<file path="config.mk">
export PLATFORM = asap7
export DESIGN_NAME = trng_modp_gen
export DESIGN_NICKNAME = d
export VERILOG_FILES = /design/src/rtl/trng_modp_gen_pkg.sv /design/src/rtl/trng_health_rct.sv /design/src/rtl/trng_modp_gen.sv
export SDC_FILE = /design/constraint.sdc
export NUM_CORES = 1
export LEC_CHECK = 0
export BUFFER_PORTS_ARGS = -buffer_cell BUFx2_ASAP7_75t_R
export CAP_MARGIN = 20
export CORE_MARGIN = 2
export CORE_UTILIZATION = 25
export CORNER = TC
export DETAILED_ROUTE_END_ITERATION = 7
export PLACE_DENSITY = 0.45
export SKIP_LAST_GASP = 1
export SLEW_MARGIN = 20
export SYNTH_ARGS = -nofsm -noshare
export SYNTH_HDL_FRONTEND = slang
export SYNTH_HIERARCHICAL = 1
export SYNTH_MINIMUM_KEEP_SIZE = 0
export SYNTH_SLANG_ARGS = --single-unit
</file>
<file path="constraint.sdc">
# times in ps, capacitances in fF
create_clock -name clk -period 4040 [get_ports clk]
set_input_delay 1010 -clock clk [delete_from_list [all_inputs] [get_ports clk]]
set_output_delay 1010 -clock clk [all_outputs]
set_load 1 [all_outputs]
</file>
<file path="src/rtl/trng_modp_gen_pkg.sv">
// Shared definitions for the modular-range TRNG: FSM state encoding and default modulus.
package trng_modp_gen_pkg;

    typedef enum logic [1:0] {
        ST_IDLE,
        ST_COLLECT,
        ST_CHECK,
        ST_WAIT
    } state_e;

    localparam logic [255:0] P_DEFAULT =
        256'hffffffff00000001000000000000000000000000ffffffffffffffffffffffff;

endpackage

</file>
<file path="src/rtl/trng_health_rct.sv">
// Repetition-count health test: trips a sticky fault after RCT_LIMIT identical raw bits in a row.
module trng_health_rct #(
    parameter int unsigned RCT_LIMIT = 32
) (
    input  logic clk,
    input  logic rst,
    input  logic bit_i,
    input  logic valid_i,
    output logic fault_o
);
    localparam int unsigned CW = $clog2(RCT_LIMIT + 1);

    logic [CW-1:0] run_q, run_d;
    logic          last_q, last_d;
    logic          fault_q, fault_d;

    // NOTE: every combinational output gets a default first so no path leaves it unassigned (no latch).
    always_comb begin
        run_d   = run_q;
        last_d  = last_q;
        fault_d = fault_q;
        if (valid_i && !fault_q) begin
            last_d = bit_i;
            // run_q == 0 means no bit seen yet since reset
            if (run_q != '0 && bit_i == last_q) run_d = run_q + 1'b1;
            else                                run_d = CW'(1);
            if (run_d == CW'(RCT_LIMIT)) fault_d = 1'b1;
        end
    end

    // NOTE: state registers use non-blocking assignments so all flops update together at the edge.
    always_ff @(posedge clk or posedge rst) begin
        if (rst) begin
            run_q   <= '0;
            last_q  <= 1'b0;
            fault_q <= 1'b0;
        end else begin
            run_q   <= run_d;
            last_q  <= last_d;
            fault_q <= fault_d;
        end
    end

    assign fault_o = fault_q;

endmodule

</file>
<file path="src/rtl/trng_modp_gen.sv">
// TRNG producing uniform values in [0, P-1]: debias, W-bit assembly, rejection sampling, word-wise readout.
module trng_modp_gen
    import trng_modp_gen_pkg::*;
#(
    parameter int unsigned    W         = 256,
    parameter int unsigned    WORD      = 32,
    parameter logic [W-1:0]   P         = P_DEFAULT[W-1:0],
    parameter bit             DEBIAS    = 1'b1,
    parameter int unsigned    RCT_LIMIT = 32,
    localparam int unsigned   NW        = W / WORD,
    localparam int unsigned   AW        = (NW > 1) ? $clog2(NW) : 1
) (
    input  logic            clk,
    input  logic            rst,
    input  logic            en_i,
    input  logic            ent_bit_i,
    input  logic            ent_valid_i,
    input  logic            rd_en_i,
    input  logic [AW-1:0]   rd_addr_i,
    output logic [WORD-1:0] rd_data_o,
    output logic            rdy_o,
    output logic            fault_o,
    output logic [15:0]     rej_cnt_o
);
    localparam int unsigned CW = $clog2(W + 1);

    state_e          state_q, state_d;
    logic [W-1:0]    sr_q, sr_d;
    logic [CW-1:0]   cnt_q, cnt_d;
    logic            pair_q, pair_d;
    logic            pbit_q, pbit_d;
    logic [W-1:0]    hold_q, hold_d;
    logic            rdy_q, rdy_d;
    logic [WORD-1:0] rd_data_q, rd_data_d;
    logic [15:0]     rej_q, rej_d;

    logic fault;
    logic db_valid, db_bit;
    logic rd_ok, consume, buf_free;

    trng_health_rct #(.RCT_LIMIT(RCT_LIMIT)) u_rct (
        .clk     (clk),
        .rst     (rst),
        .bit_i   (ent_bit_i),
        .valid_i (ent_valid_i),
        .fault_o (fault)
    );

    // Von Neumann pairing only while collecting; a half pair survives valid gaps.
    always_comb begin
        pair_d   = pair_q;
        pbit_d   = pbit_q;
        db_valid = 1'b0;
        db_bit   = 1'b0;
        if (state_q != ST_COLLECT) begin
            pair_d = 1'b0;
        end else if (ent_valid_i) begin
            if (!DEBIAS) begin
                db_valid = 1'b1;
                db_bit   = ent_bit_i;
            end else if (!pair_q) begin
                pair_d = 1'b1;
                pbit_d = ent_bit_i;
            end else begin
                pair_d = 1'b0;
                if (pbit_q != ent_bit_i) begin
                    db_valid = 1'b1;
                    db_bit   = pbit_q;
                end
            end
        end
    end

    assign rd_ok    = rd_en_i && rdy_q && !fault;
    assign consume  = rd_ok && (rd_addr_i == AW'(NW - 1));
    assign buf_free = !rdy_q || consume;

    always_comb begin
        state_d   = state_q;
        sr_d      = sr_q;
        cnt_d     = cnt_q;
        hold_d    = hold_q;
        rdy_d     = rdy_q;
        rej_d     = rej_q;
        rd_data_d = rd_data_q;

        if (rd_ok) rd_data_d = hold_q[32'(rd_addr_i) * WORD +: WORD];
        if (consume) rdy_d = 1'b0;

        if (fault || !en_i) begin
            state_d = ST_IDLE;
            sr_d    = '0;
            cnt_d   = '0;
        end else begin
            unique case (state_q)
                ST_IDLE: state_d = ST_COLLECT;
                ST_COLLECT: begin
                    if (db_valid) begin
                        sr_d  = {sr_q[W-2:0], db_bit};
                        cnt_d = cnt_q + 1'b1;
                        if (cnt_q == CW'(W - 1)) state_d = ST_CHECK;
                    end
                end
                ST_CHECK: begin
                    cnt_d   = '0;
                    state_d = ST_COLLECT;
                    if (sr_q >= P) begin
                        if (rej_q != 16'hFFFF) rej_d = rej_q + 16'd1;
                    end else if (buf_free) begin
                        hold_d = sr_q;
                        rdy_d  = 1'b1;
                    end else begin
                        state_d = ST_WAIT;
                    end
                end
                ST_WAIT: begin
                    if (buf_free) begin
                        hold_d  = sr_q;
                        rdy_d   = 1'b1;
                        state_d = ST_COLLECT;
                    end
                end
                default: state_d = ST_IDLE;
            endcase
        end

        if (fault) rdy_d = 1'b0;
    end

    // NOTE: the hold buffer is a plain register, so it is reset along with everything else.
    always_ff @(posedge clk or posedge rst) begin
        if (rst) begin
            state_q   <= ST_IDLE;
            sr_q      <= '0;
            cnt_q     <= '0;
            pair_q    <= 1'b0;
            pbit_q    <= 1'b0;
            hold_q    <= '0;
            rdy_q     <= 1'b0;
            rd_data_q <= '0;
            rej_q     <= '0;
        end else begin
            state_q   <= state_d;
            sr_q      <= sr_d;
            cnt_q     <= cnt_d;
            pair_q    <= pair_d;
            pbit_q    <= pbit_d;
            hold_q    <= hold_d;
            rdy_q     <= rdy_d;
            rd_data_q <= rd_data_d;
            rej_q     <= rej_d;
        end
    end

    assign rd_data_o = rd_data_q;
    assign rdy_o     = rdy_q && !fault;
    assign fault_o   = fault;
    assign rej_cnt_o = rej_q;

endmodule
</file>
==> results.yml, run 1 <==
outcome:
  status: "finished, final reports clean"
sta:
  finalSetupTns_ps: 0
  drv_slew: 0
  worst_pin_slew_ps: 281.0
  max_freq_mhz: 659.3
  relSlewSlack_pct: 12.20
  min_period_over_period_pct: 37.54
  finClkSkew_ps: 10.78
  min_period_ps: 1517
  finalSetupViolations: 0
  rsz0062_at_grt: "no"
  finalHoldViolCount: 0
synthesis:
  yosysTopAreaCellShare_pct: 41.90
  synth_cells: 3842
  synth_warnings: 33
  yosys.cell_types.count: 32
  synth_top_area_cell: "DFFASRHQNx1"
  synth_area_per_cell_sq_um: 0.1370
  ys_top_cells_by_area: "DFFASRHQNx1, OA211x2, AND4x1"
  ys_seq_area_share_pct: 41.90
  synth-seq-cells: 582
  syn_area_sq_um: 526.5
route:
  routed_wl_mm: 15.33
  drc: 0
  drt_iter0_drc: 1182
  ant_nets: 0
  vias: 40370
  firstDrtPassIters: 6
  viasPerCell: 8.699
  wire_per_inst_microns: 3.304
clock_network:
  cts_hold_buf: 0
  cts_tree: "built"
  worstSkewPairLatency_ps: 92
  clockBufferDepth: 3
  cts_resized: 0
  cts.clk_slew.worst_paths_ps: 15
  numClockSinks: 582
  numCtsBuffers: 37
  cts_root_buf: "BUFx16f"
  cts_setup_buffers: 0
  cts_max_level: 2
worst_setup_path:
  arrival_ps: 1581
  critPathMaxFanout: 71
  crit_chain: "BUFx2 > AND3x1 > BUFx3 > BUFx10 > BUFx3 > OR2x2 > OA211x2 > OA211x2"
  required_ps: 4105
  max_stage_delay_ps: 105
  crit_family: "buffers and inverters"
  end_kind: "flop"
  startpoint_type: "input pin"
  cp_num_buf_inv: 4
  crit_type: "in2reg"
  worst_path_max_delay_cell: "AND3x1"
pwr:
  p_leak_nw: 462.5
  power_mw: 0.3938
  power_per_cell_area_nw_per_um2: 689.1
  ir_drop_mv: 0.4575
die:
  start_util_pct: 25.20
  coreArea_sq_um: 2089
  fp.dieArea_sq_um: 2489
  die_w_microns: 49.89
  pin_count: 59
  std_cell_rows: 169
  die_y_microns: 49.89
global_route:
  grt_pass1_wl_mm: 22.15
  grt_max_degree: 162
  grt_pass1_vias: 33990
  grt.overflow.total: 0
  grtUsageTotal_pct: 7.079
layout:
  area_delta_synth_final_pct: 8.537
  final_layout_size_suffix_gt1_share_pct: 20.18
  fillers: 9375
  utilization_pct: 27.35
  final_cell_mix: "DFFASRHQNx1, TIEHIx1, OA211x2"
  final_nets: 4199
  diodes: 0
  fin_cells: 4640
placement:
  io_buffers: 58
  place_congestion: 0.5381
  dpl.hpwl_mm: 8.903
  dp_cells: 4558
min_path:
  holdCritPathClass: "reg2reg"
job:
  cap_violations: 0
==> cell usage after synthesis <==
library cell / number
AND2x2: 10
AND3x1: 203
AND3x2: 1
AND4x1: 346
AND5x1: 16
AO211x2: 1
AO21x1: 391
AO221x1: 1
AO31x2: 3
AOI21x1: 36
AOI221x1: 1
AOI22x1: 1
BUFx2: 380
BUFx3: 26
BUFx6f: 1
DFFASRHQNx1: 582
INVx1: 306
NAND2x1: 391
NOR2x1: 40
NOR2x2: 1
NOR3x1: 162
OA211x2: 479
OA21x2: 39
OAI21x1: 35
OR2x2: 100
OR3x1: 77
OR4x1: 168
OR5x1: 21
TIEHIx1: 2
XNOR2x1: 12
XNOR2x2: 5
XOR2x2: 5
==> layer usage <==
layer | wire (microns) | GRT usage, % | up-vias
M1 | - | - | 13990
M4 | 1053 | 1.252 | 103
M3 | 7337 | 14.01 | 1973
M5 | 181 | 0.7363 | 0
M7 | 0 | 0 | -
M6 | 0 | 0 | 0
M2 | 6759 | 18.35 | 24300
==> area by class of cell <==
cell class	instances	area, sq um	area share [%]
clock buffer	56	18.78	3.286
clock inverter	10	1.225	0.2143
inverter	306	13.49	2.360
multi-input combinational	2545	262.3	45.90
sequential	582	220.6	38.61
tap	423	12.33	2.158
tie	582	25.46	4.455
timing repair buffer	136	17.23	3.016
==> flip-flops by register name, indices dropped and copies added, names as in the netlist <==
register,cells
rd_data_o,32
rej_cnt_o,16
pbit_q,1
u_rct/last_q,1
u_rct/fault_o,1
rdy_q,1
state_q,2
sr_q,256
cnt_q,9
pair_q,1
hold_q,256
u_rct/run_q,6
==> per-stage QoR <==
| stage | instance area [sq um] | worst slack (ps) | hold WS [ps] |
|---|---|---|---|
| detailed placement | 545.5 | 2433 | 60.21 |
| global placement | 545.1 | 2444 | 60.23 |
| global route | 571.5 | 2521 | 61.48 |
| CTS | 565.5 | 2535 | 60.42 |
| floorplan | 551.9 | 1424 | 58.37 |
| finish | 571.5 | 2523 | 59.66 |
==> report_power, final <==
part,switching (mW),internal (mW),leakage [nW]
sequential,0.00923,0.129,96.7
combinational,0.0561,0.0263,335
clock,0.0683,0.104,31.2
==> logic make-up (layout without fill, tap and decap cells) <==
group                  Yosys count  count (layout)  synth area share (%)
buffers and inverters          713             508                 8.263
XOR/XNOR                        22              22                0.7034
flip-flops                     582             582                 41.90
AO/OA/AOI/OAI                  987             987                 19.71
other                            2             582               0.01661
AND/OR/NAND/NOR               1536            1536                 29.41
==> worst paths after layout <==
path                          startpoint            to  slack [ps]  cells after the start
max                                 en_i   hold_q[148]        2523                      8
min                          hold_q[236]   hold_q[236]          60                      1
max reg2reg                u_rct/fault_o   hold_q[148]        3329                      9
min reg2reg                  hold_q[236]   hold_q[236]          60                      1
max in group asynchronous            rst     sr_q[240]        2629                      6
min in group asynchronous            rst  u_rct/last_q         939                      2
(Power assumes the default switching activity.)
==> inputs of run 2 (changes only) <==
==> constraint.sdc (replaced) <==
# times in ps, capacitances in fF
create_clock -name clk -period 1570 [get_ports clk]
set_input_delay 392.5 -clock clk [delete_from_list [all_inputs] [get_ports clk]]
set_output_delay 392.5 -clock clk [all_outputs]
set_load 1 [all_outputs]
==> run 2 against run 1 <==
Total power rose to 2.6 times the previous value. First-iteration DRC count fell by 13%. Final area grew 0.26%. Flip-flop and latch count unchanged. Sequential power increased to 2.6 times the previous value. Setup slack got worse by 1800 ps. Critical path depth stayed put. Sequential share of layout area shrank 0.099 points. Wire length down 0.57%. Critical endpoint is now sr_q[178].
==> results.yml, run 2 (synthesized netlist as in run 1, its figures left out) <==
placement:
  dpl.hpwl_mm: 8.759
  place_congestion: 0.5478
  io_buffers: 58
  post-place-ws_ps: 701.8
  dp_cells: 4551
min_path:
  hp-start: "hold_q[234]"
  holdCritPathClass: "reg2reg"
worst_setup_path:
  arrival_ps: 926
  crit_family: "buffers and inverters"
  worst_path_max_delay_cell: "XOR2x2"
  max_stage_delay_ps: 77
  crit_type: "in2reg"
  required_ps: 1634
  timing.critical_path.from: "ent_bit_i"
  critPathMaxFanout: 87
  r2r_start: "sr_q[137]"
  startpoint_type: "input pin"
  end_kind: "flop"
  cp_num_buf_inv: 4
  crit_chain: "BUFx2 > XOR2x2 > NOR2x1 > BUFx10 > BUFx24 > BUFx6f > NAND2x1 > OA211x2"
pwr:
  power_per_cell_area_nw_per_um2: 1776
  pwr-share-seq_pct: 34.8
  p_sw_mw: 0.3452
  pwr-share-comb_pct: 20.7
  ir_drop_mv: 0.8225
  power.internal_mw: 0.6719
  switching_share_pct: 33.93
  p_leak_nw: 464.6
  clkPwrFrac_pct: 44.5
  power_mw: 1.018
layout:
  fin_cells: 4636
  seq_area_sq_um: 220.6
  diodes: 0
  final_nets: 4193
  area_delta_synth_final_pct: 8.817
  fillers: 9374
  final_cell_mix: "DFFASRHQNx1, TIEHIx1, OA211x2"
  multi_input_area_sq_um: 262.3
  final_layout_size_suffix_gt1_share_pct: 20.13
die:
  std_cell_rows: 169
  die_y_microns: 49.89
  start_util_pct: 25.20
  fp.dieArea_sq_um: 2489
  coreArea_sq_um: 2089
  pin_count: 59
  die_w_microns: 49.89
global_route:
  grt_pass1_wl_mm: 22.02
  grt_max_degree: 169
  grt.overflow.total: 0
  grt_pass1_vias: 34260
  grtUsageTotal_pct: 7.010
clock_network:
  cts_root_buf: "BUFx16f"
  cts_setup_buffers: 0
  numClockSinks: 582
  cts_max_level: 2
  cts_hold_buf: 0
  cts.clk_slew.worst_paths_ps: 16
  numCtsBuffers: 38
  clockBufferDepth: 3
  worstSkewPairLatency_ps: 91
  cts_resized: 0
  cts_tree: "built"
sta:
  worst_pin_slew_ps: 260.3
  finalSetupTns_ps: 0
  relSlewSlack_pct: 18.67
  finalHoldViolCount: 0
  finClkSkew_ps: 10.68
  max_freq_mhz: 1160
  setup_ws_ps: 708.1
  drv_slew: 0
  min_period_over_period_pct: 54.90
  holdWs_ps: 59.74
  rsz0062_at_grt: "no"
  min_period_ps: 861.9
  finalSetupViolations: 0
route:
  drt_iter0_drc: 1026
  ant_nets: 0
  routed_wl_mm: 15.25
  firstDrtPassIters: 4
  drc: 0
  vias: 40340
  wire_per_inst_microns: 3.288
  viasPerCell: 8.702
job:
  cap_violations: 0
outcome:
  status: "finished, final reports clean"
[run 2: changes by cell type in the layout (fill, tap and decap cells not counted), sizes merged]
cell | previous run | this run
BUF | 192 | 188
CKINVDC | 1 | 3
INV | 315 | 313
[run 2: layer usage]
| layer | routed length (microns) | part of all wire (%) | up-vias | track usage (%) |
|---|---|---|---|---|
| M3 | 7475 | 49 | 1879 | 14.20 |
| M4 | 967 | 6.3 | 134 | 1.238 |
| M7 | 0 | 0 | - | 0 |
| M6 | 0 | 0 | 0 | 0 |
| M5 | 177 | 1.2 | 0 | 0.7268 |
| M1 | - | - | 13980 | - |
| M2 | 6625 | 43 | 24350 | 17.78 |
[run 2: final timing paths]
kind / end / slack (ps) / cells past startpoint
min: hold_q[234] / 60 / 1
max in group asynchronous: rd_data_o[30] / 994 / 6
min reg2reg: hold_q[234] / 60 / 1
max: sr_q[178] / 708 / 8
max reg2reg: hold_q[36] / 908 / 9
min in group asynchronous: rej_cnt_o[13] / 311 / 2
[run 2: metrics by stage]
| step | util (%) | cell area (sq um) |
|---|---|---|
| finish | 27.42 | 572.9 |
| global route | 27.42 | 572.9 |
| CTS | 27.10 | 566.2 |
| detailed placement | 26.09 | 545.2 |
| global placement | 26.09 | 545.2 |
| floorplan | - | 551.9 |
[run 2: area by class of cell]
class | count | area share (%)
tie cells | 582 | 4.443
clock buffers | 59 | 3.346
multi-input cells | 2545 | 45.79
repair buffers | 129 | 3.084
inverters | 306 | 2.367
clock inverters | 10 | 0.3130
well taps | 423 | 2.153
flip-flops and latches | 582 | 38.51
[run 2: power groups by stage]
stage / Combinational (mW) / Sequential [mW] / Clock (mW)
floorplan: 0.172 / 0.360 / 0
global placement: 0.207 / 0.362 / 0
detailed placement: 0.207 / 0.362 / 0
CTS: 0.207 / 0.355 / 0.458
global route: 0.223 / 0.356 / 0.472
finish: 0.211 / 0.354 / 0.453
==> inputs of run 3 (changes only) <==
--- a/config.mk
+++ b/config.mk
@@ -11,7 +11,7 @@
 export CORE_UTILIZATION = 25
 export CORNER = TC
 export DETAILED_ROUTE_END_ITERATION = 7
-export PLACE_DENSITY = 0.45
+export PLACE_DENSITY = 0.46
 export SKIP_LAST_GASP = 1
 export SLEW_MARGIN = 20
 export SYNTH_ARGS = -nofsm -noshare
==> constraint.sdc (replaced) <==
# times in ps, capacitances in fF
create_clock -name clk -period 770 [get_ports clk]
set_input_delay 192.5 -clock clk [delete_from_list [all_inputs] [get_ports clk]]
set_output_delay 192.5 -clock clk [all_outputs]
set_load 1 [all_outputs]
==> run 3 against run 2 <==
Total power up 98%. Wire length increased by 0.34%. Clock power increased by 89%. Hold slack improved by 0.079 ps. Sequential power is 100% higher. Via count increased by 0.30%. Die area did not move. Setup slack worse by 510 ps. Global-route usage about the same. First-iteration DRC count is 10% higher. Non-clock buffer count grew 20. Count of clock-buffer cells in the layout shrank 10. Largest power group unchanged.
==> results.yml, run 3 (synthesized netlist as in run 1, its figures left out) <==
outcome:
  status: "finished, final reports clean"
sta:
  finalHoldViolCount: 0
  drv_slew: 0
  rsz0062_at_grt: "no"
  finClkSkew_ps: 10.87
  setup_ws_ps: 196.1
  worst_pin_slew_ps: 278.2
  min_period_ps: 573.9
  max_freq_mhz: 1742
  relSlewSlack_pct: 13.07
  holdWs_ps: 59.81
  finalSetupViolations: 0
  finalSetupTns_ps: 0
  min_period_over_period_pct: 74.53
placement:
  placed_area_sq_um: 548.8
  io_buffers: 58
  place_congestion: 0.5524
  dpl.hpwl_mm: 9.240
  post-place-ws_ps: 189.5
pwr:
  p_leak_nw: 455.6
  power_per_cell_area_nw_per_um2: 3545
  clkPwrFrac_pct: 42.3
  switching_share_pct: 34.70
  pwr-share-comb_pct: 21.7
  pwr-share-seq_pct: 35.9
  power.internal_mw: 1.317
  ir_drop_mv: 1.765
  p_sw_mw: 0.7001
global_route:
  grt_pass1_wl_mm: 22.12
  grt_pass1_vias: 34100
  grt.overflow.total: 0
  grt_max_degree: 127
  grtUsageTotal_pct: 7.053
route:
  vias: 40470
  wire_per_inst_microns: 3.290
  viasPerCell: 8.702
  drc: 0
  routed_wl_mm: 15.30
  drt_iter0_drc: 1129
  ant_nets: 0
  firstDrtPassIters: 4
die:
  die_w_microns: 49.89
  std_cell_rows: 169
  coreArea_sq_um: 2089
  die_y_microns: 49.89
  pin_count: 59
  fp.dieArea_sq_um: 2489
  start_util_pct: 25.20
min_path:
  hp-start: "hold_q[234]"
  holdCritPathClass: "reg2reg"
worst_setup_path:
  arrival_ps: 641
  timing.critical_path.from: "sr_q[37]"
  ff2ff_setup_slack_ps: 196
  startpoint_type: "flop"
  critPathMaxFanout: 98
  end_kind: "flop"
  r2r_start: "sr_q[37]"
  required_ps: 837
  crit_type: "reg2reg"
clock_network:
  clockBufferDepth: 3
  cts_resized: 0
  cts_root_buf: "BUFx16f"
  numCtsBuffers: 36
  numClockSinks: 582
  cts_setup_buffers: 0
  worstSkewPairLatency_ps: 93
  cts.clk_slew.worst_paths_ps: 16
  cts_hold_buf: 0
  cts_max_level: 2
  cts_tree: "built"
job:
  cap_violations: 0
layout:
  final_nets: 4211
  final_layout_size_suffix_gt1_share_pct: 20.37
  area_delta_synth_final_pct: 8.080
  diodes: 0
  final_cell_mix: "DFFASRHQNx1, TIEHIx1, OA211x2"
  stdcell_area_sq_um: 569.1
  fillers: 9300
[run 3: critical path, stage by stage (launching register included)]
cell	delay, ps
DFFASRHQNx1	81
OR4x1	59
OR5x1	54
OR4x1	44
OR3x1	44
AO221x2	77
BUFx10	66
AND4x1	47
NOR3x1	12
[run 3: final timing paths]
| path | cells after the start | to |
|---|---|---|
| max in group asynchronous | 3 | sr_q[246] |
| worst min-delay path | 1 | hold_q[234] |
| worst max-delay path | 8 | hold_q[165] |
| min in group asynchronous | 2 | rej_cnt_o[10] |
| worst min register to register | 1 | hold_q[234] |
| worst max register to register | 8 | hold_q[165] |
[run 3: layout make-up]
type / instances / area (sq um) / share of cell area, %
clock buffers: 49 / 16.84 / 2.959
clock inverters: 14 / 1.327 / 0.2332
inverters: 306 / 13.59 / 2.388
multi-input cells: 2545 / 262.3 / 46.10
flip-flops and latches: 582 / 220.6 / 38.77
well taps: 423 / 12.33 / 2.168
tie cells: 582 / 25.46 / 4.473
repair buffers: 149 / 16.56 / 2.911
[run 3: through the flow]
| step | power (mW) | util [%] | std cells |
|---|---|---|---|
| CTS | 2.024 | 27.14 | 4645 |
| detailed placement | 1.176 | 26.27 | 4582 |
| floorplan | 1.081 | - | 4422 |
| finish | 2.018 | 27.23 | 4650 |
| global route | 2.083 | 27.23 | 4650 |
| global placement | 1.174 | 26.24 | 4578 |
[run 3: metal layers]
layer	up-vias	part of all wire [%]	wire length [microns]	GRT usage [%]
M3	1988	47	7257	13.83
M2	24350	44	6773	18.34
M1	14010	-	-	-
M5	0	1.3	205	0.8309
M7	-	0	0	0
M6	0	0	0	0
M4	122	6.9	1060	1.267
[run 3: power by group through the flow]
| stage | Sequential [mW] | Clock, mW | Combinational, mW |
|---|---|---|---|
| 2_1_floorplan | 0.730 | 0 | 0.351 |
| 3_3_place_gp | 0.743 | 0 | 0.431 |
| 3_5_place_dp | 0.743 | 0 | 0.433 |
| 4_1_cts | 0.727 | 0.863 | 0.434 |
| 5_1_grt | 0.729 | 0.890 | 0.464 |
| 6_report | 0.725 | 0.854 | 0.438 |
